File: config.mk
export PLATFORM = ihp-sg13g2
export DESIGN_NAME = alu_serial_seq_flat
export DESIGN_NICKNAME = d
export VERILOG_FILES = /design/src/rtl/alu_pkg.sv /design/src/rtl/alu_serial_seq_if.sv /design/src/rtl/ALU.sv /design/src/rtl/alu_serial_seq.sv /design/src/flat_wrapper.sv
export SDC_FILE = /design/constraint.sdc
export NUM_CORES = 1
export LEC_CHECK = 0
export ABC_AREA = 0
export BUFFER_PORTS_ARGS = -buffer_cell sg13g2_buf_2
export CAP_MARGIN = 15
export CELL_PAD_IN_SITES_DETAIL_PLACEMENT = 1
export CELL_PAD_IN_SITES_GLOBAL_PLACEMENT = 1
export CORE_MARGIN = 18
export CORE_UTILIZATION = 40
export DETAILED_ROUTE_END_ITERATION = 6
export PLACE_DENSITY = 0.83
export SLEW_MARGIN = 20
export SYNTH_ARGS = -nofsm -noshare
export SYNTH_HDL_FRONTEND = slang
export SYNTH_SLANG_ARGS = --single-unit
File: constraint.sdc
create_clock -name CLK -period 1.4 [get_ports CLK]
set_input_delay 0.21 -clock CLK [delete_from_list [all_inputs] [get_ports CLK]]
set_output_delay 0.21 -clock CLK [all_outputs]
set_load 0.005 [all_outputs]
File: src/rtl/alu_pkg.sv
// Shared definitions for the bit-serial ALU: opcodes, FSM encoding and
// the opcode legality helper.
package alu_pkg;

  localparam logic [2:0] MODE_ADD  = 3'b000;
  localparam logic [2:0] MODE_AND  = 3'b001;
  localparam logic [2:0] MODE_OR   = 3'b010;
  localparam logic [2:0] MODE_XOR  = 3'b011;
  localparam logic [2:0] MODE_XNOR = 3'b100;

  localparam logic [1:0] IDLE = 2'd0;
  localparam logic [1:0] RUN  = 2'd1;
  localparam logic [1:0] FIN  = 2'd2;

  // Opcodes 000..100 are implemented; 101..111 are rejected with Err.
  function automatic logic mode_legal(input logic [2:0] mode);
    return (mode <= MODE_XNOR);
  endfunction

endpackage

File: src/rtl/alu_serial_seq_if.sv
// Request/response bundle between a requester and the bit-serial ALU.
//
// Handshake: Start is a one-sided request. It is accepted at a rising edge
// only when Busy is low (IDLE or FIN); OpA/OpB/Mode/CarryIn are captured at
// that same edge. A Start seen while Busy is high is dropped, not queued.
// Completion is signalled by a one-cycle Done pulse (with Err for a rejected
// opcode); Result and Carry then hold until the next accepted Start.
// Dbg_State mirrors the FSM state register for observation.
interface alu_serial_seq_if #(parameter int WIDTH = 8);

  logic             Start;
  logic [2:0]       Mode;
  logic             CarryIn;
  logic [WIDTH-1:0] OpA;
  logic [WIDTH-1:0] OpB;
  logic             Busy;
  logic             Done;
  logic             Err;
  logic [WIDTH-1:0] Result;
  logic             Carry;
  logic [1:0]       Dbg_State;

  modport master (
    output Start, Mode, CarryIn, OpA, OpB,
    input  Busy, Done, Err, Result, Carry, Dbg_State
  );

  modport slave (
    input  Start, Mode, CarryIn, OpA, OpB,
    output Busy, Done, Err, Result, Carry, Dbg_State
  );

endinterface

File: src/rtl/ALU.sv
// 1-bit ALU cell: full adder for ADD, plain bitwise gates for logic ops.
// Logic ops ignore C_in and drive C_out low; illegal opcodes produce 0.
module ALU
  import alu_pkg::*;
(
  input  logic       A,
  input  logic       B,
  input  logic       C_in,
  input  logic [2:0] Mode,
  output logic       X,
  output logic       C_out
);

  // Per-bit function select
  always_comb begin
    X     = 1'b0;
    C_out = 1'b0;
    case (Mode)
      MODE_ADD: begin
        X     = A ^ B ^ C_in;
        C_out = (A & B) | (C_in & (A ^ B));
      end
      MODE_AND:  X = A & B;
      MODE_OR:   X = A | B;
      MODE_XOR:  X = A ^ B;
      MODE_XNOR: X = ~(A ^ B);
      default: begin
        X     = 1'b0;
        C_out = 1'b0;
      end
    endcase
  end

endmodule

File: src/rtl/alu_serial_seq.sv
// Bit-serial WIDTH-bit ALU: one ALU cell processes one bit pair per clock,
// LSB first, with the carry held in a flop between bits. Result bits enter
// at the MSB of the result register so that after WIDTH shifts the word is
// in place.
module alu_serial_seq
  import alu_pkg::*;
#(
  parameter int WIDTH = 8
) (
  input  logic             CLK,
  input  logic             RST,
  alu_serial_seq_if.slave  bus
);

  localparam int CW = (WIDTH > 1) ? $clog2(WIDTH) : 1;

  logic [1:0]       r_state;
  logic [WIDTH-1:0] r_sa;
  logic [WIDTH-1:0] r_sb;
  logic [WIDTH-1:0] r_result;
  logic [2:0]       r_mode;
  logic             r_cf;
  logic [CW-1:0]    r_cnt;
  logic             r_err;
  logic             r_carry;

  logic w_x;
  logic w_cout;
  logic w_accept;
  logic w_last;

  // Busy low is the only acceptance condition for a request.
  assign w_accept = bus.Start && (r_state != RUN);
  assign w_last   = (r_cnt == CW'(WIDTH - 1));

  ALU u_alu (
    .A     (r_sa[0]),
    .B     (r_sb[0]),
    .C_in  (r_cf),
    .Mode  (r_mode),
    .X     (w_x),
    .C_out (w_cout)
  );

  // Sequencer: accept requests, shift one bit per RUN cycle, pulse FIN.
  always_ff @(posedge CLK) begin
    if (RST) begin
      r_state  <= IDLE;
      r_sa     <= '0;
      r_sb     <= '0;
      r_result <= '0;
      r_mode   <= MODE_ADD;
      r_cf     <= 1'b0;
      r_cnt    <= '0;
      r_err    <= 1'b0;
      r_carry  <= 1'b0;
    end else begin
      case (r_state)
        RUN: begin
          r_result <= {w_x, r_result[WIDTH-1:1]};
          r_sa     <= {1'b0, r_sa[WIDTH-1:1]};
          r_sb     <= {1'b0, r_sb[WIDTH-1:1]};
          r_cf     <= w_cout;
          r_cnt    <= r_cnt + 1'b1;
          if (w_last) begin
            r_state <= FIN;
            // The cell already drives C_out low for logic ops; the mode test
            // keeps Carry defined as ADD-only regardless of cell behaviour.
            r_carry <= (r_mode == MODE_ADD) ? w_cout : 1'b0;
          end
        end
        default: begin
          // IDLE and FIN both accept; FIN accepting gives back-to-back ops.
          r_err <= 1'b0;
          if (w_accept) begin
            r_carry <= 1'b0;
            if (mode_legal(bus.Mode)) begin
              r_sa    <= bus.OpA;
              r_sb    <= bus.OpB;
              r_mode  <= bus.Mode;
              r_cf    <= (bus.Mode == MODE_ADD) ? bus.CarryIn : 1'b0;
              r_cnt   <= '0;
              r_state <= RUN;
            end else begin
              r_result <= '0;
              r_err    <= 1'b1;
              r_state  <= FIN;
            end
          end else begin
            r_state <= IDLE;
          end
        end
      endcase
    end
  end

  assign bus.Busy      = (r_state == RUN);
  assign bus.Done      = (r_state == FIN);
  assign bus.Err       = r_err;
  assign bus.Result    = r_result;
  assign bus.Carry     = r_carry;
  assign bus.Dbg_State = r_state;

endmodule
File: src/flat_wrapper.sv
// flat-port wrapper written by rule: the top's interface ports become plain ports
module alu_serial_seq_flat import alu_pkg::*;
#(
  parameter int WIDTH = 8
)
  (CLK, RST, bus_Start, bus_Mode, bus_CarryIn, bus_OpA, bus_OpB, bus_Busy, bus_Done, bus_Err, bus_Result, bus_Carry, bus_Dbg_State);
  alu_serial_seq_if #(.WIDTH(WIDTH)) bus_i ();
  input  logic CLK;
  input  logic RST;
  input wire logic [$bits(bus_i.Start)-1:0] bus_Start;
  input wire logic [$bits(bus_i.Mode)-1:0] bus_Mode;
  input wire logic [$bits(bus_i.CarryIn)-1:0] bus_CarryIn;
  input wire logic [$bits(bus_i.OpA)-1:0] bus_OpA;
  input wire logic [$bits(bus_i.OpB)-1:0] bus_OpB;
  output wire logic [$bits(bus_i.Busy)-1:0] bus_Busy;
  output wire logic [$bits(bus_i.Done)-1:0] bus_Done;
  output wire logic [$bits(bus_i.Err)-1:0] bus_Err;
  output wire logic [$bits(bus_i.Result)-1:0] bus_Result;
  output wire logic [$bits(bus_i.Carry)-1:0] bus_Carry;
  output wire logic [$bits(bus_i.Dbg_State)-1:0] bus_Dbg_State;
  assign bus_i.Start = bus_Start;
  assign bus_i.Mode = bus_Mode;
  assign bus_i.CarryIn = bus_CarryIn;
  assign bus_i.OpA = bus_OpA;
  assign bus_i.OpB = bus_OpB;
  assign bus_Busy = bus_i.Busy;
  assign bus_Done = bus_i.Done;
  assign bus_Err = bus_i.Err;
  assign bus_Result = bus_i.Result;
  assign bus_Carry = bus_i.Carry;
  assign bus_Dbg_State = bus_i.Dbg_State;
  alu_serial_seq #(.WIDTH(WIDTH)) u_core (.CLK(CLK), .RST(RST), .bus(bus_i));
endmodule
==> results of run 1 <==
-- through the flow --
stage | utilization (%) | instances
after floorplan | - | 233
after global placement | 50.1 | 278
after detailed placement | 50.1 | 278
after CTS | 52.1 | 292
after global routing | 52.1 | 292
final | 52.1 | 292
-- flip-flops by register name, summed over array words and instances (netlist names) --
name / flops
u_core.r_cnt: 3
u_core.bus.Dbg_State: 2
u_core.bus.Carry: 1
u_core.r_mode: 3
u_core.r_cf: 1
u_core.bus.Result: 8
u_core.bus.Err: 1
u_core.r_sb: 8
u_core.r_sa: 8
-- kinds of logic (layout without fill, tap and decap cells) --
kind of cell	count (synthesis)	in the layout	share of synthesized area (%)
AOI/OAI and AO/OA	74	74	22.3
xor gates and xnor gates	1	1	0.435
buffers and inverters	25	84	5.92
DFF	35	35	51.3
muxes	3	3	1.63
other	1	35	0.217
and+or+nand+nor	60	60	18.2
-- metal layers --
layer	share of wire (%)	global-route usage, %	vias to the layer above
Metal5	0	0	-
Metal4	1.0	0	0
Metal3	44	9.38	15
Metal2	55	15.6	743
Metal1	-	-	890
-- path summary, 6_finish.rpt --
kind	startpoint	endpoint	slack, ns	cells after the start
worst max-delay path	u_core.bus.Dbg_State[1]	bus_Busy	0.17	5
worst min-delay path	RST	u_core.r_mode[1]	0.17	2
worst max register to register	u_core.bus.Dbg_State[1]	u_core.r_sa[1]	0.25	7
worst min register to register	u_core.bus.Err	u_core.bus.Err	0.30	2
-- report_power, final --
part           switching (mW)  internal, mW
Combinational           0.136        0.0973
Sequential             0.0328          1.43
Clock                   0.246         0.246
Total                   0.415          1.77
-- worst max-delay path, stage by stage, from the launching register on --
cell and delay [ns]:
dfrbpq_1 0.18, nand2b_2 0.14, inv_1 0.12, buf_2 0.15, buf_1 0.11, buf_2 0.09
-- timing repair --
item,4_1_cts,5_1_grt
setup endpoints to repair,0,1
setup buffers,0,0
gates resized for setup,0,1
endpoints found under the hold margin,0,0
-- final cells by class --
cell class | count | area (sq um) | share of cell area, %
clock buffers | 9 | 131 | 3.18
clock inverters | 5 | 27.2 | 0.662
inverters | 9 | 49.0 | 1.19
multi-input cells | 138 | 1420 | 34.6
flip-flops and latches | 35 | 1710 | 41.7
tie cells | 35 | 254 | 6.18
repair buffers | 61 | 515 | 12.5
-- cell usage after synthesis, drive strengths merged --
master   n
a21oi   46
dfrbpq  35
o21ai   24
buf     16
and4    13
nand2   12
nand3   11
inv      9
nor2b    4
nor3     4
mux2     3
nand4    3
nor2     3
or2      3
a21o     2
a221oi   2
and2     2
nand2b   2
nand3b   1
nor4     1
or3      1
tiehi    1
xnor2    1
==> metrics.md, run 1 <==
| Metric | Value |
|---|---|
| Leakage power | `225 nW` |
| Tightest Hold Check Type | `input pin to flip-flop` |
| Max FO, Critical Path | `8` |
| Max-slew violation count | `0` |
| HPWL after DPL | `5200 um` |
| Fin crit share | `88.1%` |
| Antenna cell count | `0` |
| Largest net degree at the start of global routing | `9` |
| WHS | `around 0.17 ns` |
| CP endpoint kind | `output pin` |
| Post-route antenna net violation count | `0` |
| Crit Path Class | `flip-flop to output pin` |
| Worst skew pair latency | `around 0.22 ns` |
| WP data arrival | `1.02 ns` |
| Routability cong. | `between 0.4 and 0.5` |
| Yosys top cell by area | `dfrbpq_1` |
| Vias per cell | `5.64` |
| Register clock-pin slew on the reported worst setup and hold paths | `about 0.04 ns` |
| VDD IR max | `roughly 3.6 mV` |
| Port bufs | `36` |
| Num CTS Buffers | `9` |
| Post-synthesis sequential area ratio | `51.3%` |
| # H-tree levels | `3` |
| DIE AREA | `16200 sq um` |
| WL Metal3 | `2940 um` |
| DR iter-0 viols | `98` |
| Hold_buf cts | `0` |
| Die height | `127 um` |
| Syn. warnings | `1` |
| CTS tree | `done` |
| Top cell type's share of synthesized area | `51.3%` |
| Drt total wl | `about 6700 um` |
| Data required time of the critical path | `1.19 ns` |
| Fin crit period | `roughly 1.2 ns` |
| Sum Neg Setup Slack | `0 ns` |
| DRC Markers | `0` |
| Placeable Area | `roughly 7900 sq um` |
| Most frequent cells in the layout | `40 x buf_2, 36 x a21oi_1, 35 x dfrbpq_1, 35 x tiehi, 24 x o21ai_1` |
| Status | `complete, no violations` |
| Count of unique library cells instantiated by Yosys | `28` |
| Tightest Pin Transition | `0.238 ns` |
| Final Hold Fails | `0` |
| RSZ-0062 raised after global routing | `false` |
| Final #Nets | `312` |
| Via count | `1648` |
| Die width | `127 um` |
| Post-Layout Inst Area | `4110 sq um` |
| Clock root buffer | `buf_4` |
| Drt pass-1 iters | `6` |
| Main area contributors after synthesis | `dfrbpq_1 51%, a21oi_1 9.8%, o21ai_1 6.5%` |
| Syn_area_per_cell | `between 15 and 20 sq um` |
| Metal4 WL | `70 um` |
| Post-synthesis register bit count | `35` |
| Slew HR | `between 90% and 100%` |
| Rows | `23` |
| Max Freq | `811 MHz` |
| Top Ports | `37` |
| PwrDens | `around 530 nW/um^2` |
| Num tapcells | `0` |
| Final Skew | `0.00440 ns` |
| WL/cell | `22.9 um` |
| Startpoint Class | `flip-flop` |
| Area grow syn2layout | `23.1%` |
| Max-fanout violation count | `0` |
| Post-Syn Area | `roughly 3300 sq um` |
| Share of cells above drive strength 1 | `20.5%` |
| Clock Sinks | `35` |
| Metal2 Wirelength | `3690 um` |
| Tot Pwr | `roughly 2.2 mW` |
| Commonest non-fill, non-tap cell in the layout | `buf_2` |
| Vias in the first global route | `about 1800` |
| Max Cap Viol | `0` |
| GRT overflow | `0` |
| Count of final setup violators | `0` |
| Placed Area | `3950 sq um` |
| Worst-case clock buffer depth | `2` |
| Effective utilization at floorplan | `around 42%` |
| Final worst slack | `~0.17 ns` |
| Cells after synthesis | `199` |
| GRT Util Overall | `6.06%` |
| Initial antenna violation count | `0` |
| FILL cells | `562` |
| First-pass GRT wire length | `10900 um` |
| Worst slack at placement | `~0.18 ns` |
Power figures use the tool's default switching activity.
==> run 2: changes to the inputs <==
BUFFER_PORTS_ARGS = -buffer_cell sg13g2_buf_4   (was -buffer_cell sg13g2_buf_2)
==> metrics.md, run 2 (same netlist as run 1, synthesis figures left out) <==
| Metric | Value |
|---|---|
| Fin crit period | `1.25 ns` |
| Clock Sinks | `35` |
| Num tapcells | `0` |
| Slew HR | `90.7%` |
| Placeable Area | `a little under 8000 sq um` |
| Tot Pwr | `2.20 mW` |
| Top Ports | `37` |
| CP peak stage delay | `0.21 ns` |
| Drt total wl | `6680 um` |
| Reg-to-Reg End | `u_core.r_sb[3]` |
| Count of final setup violators | `0` |
| Startpoint Class | `flip-flop` |
| Vias per cell | `5.51` |
| Worst R2R Path Depth | `6` |
| Hold Path Cell Cnt | `2` |
| CP endpoint kind | `output pin` |
| Post-CTS resize count | `0` |
| Max-fanout violation count | `0` |
| Routability cong. | `0.495` |
| Effective utilization at floorplan | `42.4%` |
| PwrDens | `511 nW/um^2` |
| Commonest non-fill, non-tap cell in the layout | `buf_4` |
| Hold path start | `RST` |
| Fin crit share | `89.3%` |
| Final Skew | `about 0.0021 ns` |
| Metal4 WL | `65 um` |
| VDD IR max | `4.81 mV` |
| Post-CTS Setup Repair Bufs | `0` |
| DR iter-0 viols | `56` |
| Max Cap Viol | `0` |
| Most frequent cells in the layout | `45 x buf_4, 36 x a21oi_1, 35 x dfrbpq_1, 35 x tiehi` |
| Worst Path Buf+Inv | `3` |
| CTS tree | `done` |
| # H-tree levels | `3` |
| Port bufs | `36` |
| Worst-path cell chain | `nand2b_2 -> inv_1 -> buf_1 -> buf_4` |
| Post-route antenna net violation count | `0` |
| Tightest Pin Transition | `0.234 ns` |
| RSZ-0062 raised after global routing | `false` |
| Final Hold Fails | `0` |
| Via count | `1613` |
| Clock root buffer | `buf_4` |
| Crit-path slowest cell | `buf_1` |
| Sum Neg Setup Slack | `0 ns` |
| Initial antenna violation count | `0` |
| Register clock-pin slew on the reported worst setup and hold paths | `around 0.040 ns` |
| WP data arrival | `1.04 ns` |
| Share of cells above drive strength 1 | `between 10% and 20%` |
| GRT overflow | `0` |
| Rows | `23` |
| Drt pass-1 iters | `4` |
| Hold_buf cts | `0` |
| Critical path's top delay family | `buffers and inverters` |
| WL/cell | `22.8 um` |
| Die width | `between 100 and 150 um` |
| Final #Nets | `313` |
| R2r startpoint | `u_core.bus.Dbg_State[1]` |
| Max-slew violation count | `0` |
| Area grow syn2layout | `29.1%` |
| Metal2 Wirelength | `3720 um` |
| Data required time of the critical path | `around 1.2 ns` |
| WL Metal3 | `2890 um` |
| Leakage power | `217 nW` |
| Vias in the first global route | `roughly 1800` |
| First-pass GRT wire length | `11000 um` |
| Antenna cell count | `0` |
| DRC Markers | `0` |
| DIE AREA | `16200 sq um` |
| Max Freq | `approximately 800 MHz` |
| Tightest Hold Check Type | `input pin to flip-flop` |
| HPWL after DPL | `5250 um` |
| Num CTS Buffers | `9` |
| Crit Path Class | `flip-flop to output pin` |
| Largest net degree at the start of global routing | `9` |
| Max FO, Critical Path | `8` |
| Worst-case clock buffer depth | `2` |
| Worst skew pair latency | `between 0.2 and 0.25 ns` |
| Die height | `127 um` |
| Status | `complete, no violations` |
| GRT Util Overall | `under 10%` |
| Min-Delay Endpoint | `u_core.bus.Result[6]` |
| R2R Setup Slk | `0.30 ns` |
==> run 2: changes by cell type in the layout (fill, tap and decap cells not counted) <==
| cell | before | now |
|---|---|---|
| buf_1 | 21 | 24 |
| buf_2 | 40 | 2 |
| buf_4 | 9 | 45 |
==> run 2: power by group <==
part / total, mW / switching, mW / internal [mW]
registers: 1.46 / 0.0320 / 1.43
logic: 0.250 / 0.136 / 0.115
clock network: 0.490 / 0.244 / 0.246
==> run 2: through the flow <==
step	std cells	hold WS, ns	cell area, sq um	setup slack [ns]	utilization (%)
2_1_floorplan	233	0.285	3590	0.480	-
3_3_place_gp	279	0.294	4150	0.190	52.7
3_5_place_dp	279	0.300	4150	0.162	52.7
4_1_cts	293	0.139	4310	0.122	54.7
5_1_grt	293	0.127	4310	0.0253	54.7
6_report	293	0.142	4310	0.150	54.7
==> run 2: layout make-up <==
type,count,area [sq um]
clock buffers,9,131
clock inverters,5,27.2
fillers,554,3580
inverters,9,49.0
multi-input cells,138,1420
flip-flops and latches,35,1710
tie cells,35,254
repair buffers,62,715
==> run 2: worst max-delay path by stage <==
stage                            startpoint              to  slack [ns]  cells past startpoint
floorplan                       bus_Mode[0]  u_core.r_sa[5]        0.48                      7
global placement                bus_Mode[0]  u_core.r_sa[6]        0.19                      7
detailed placement              bus_Mode[0]  u_core.r_sb[2]        0.16                      7
CTS                 u_core.bus.Dbg_State[1]        bus_Busy        0.12                      4
global route        u_core.bus.Dbg_State[1]        bus_Busy        0.03                      4
finish              u_core.bus.Dbg_State[1]        bus_Busy        0.15                      4
==> run 2: routing by layer <==
layer / track usage (%) / up-vias / share of wire [%]
Metal5: 0 / - / 0
Metal4: 0 / 0 / 0.97
Metal3: 9.49 / 15 / 43
Metal2: 15.8 / 705 / 56
Metal1: - / 893 / -
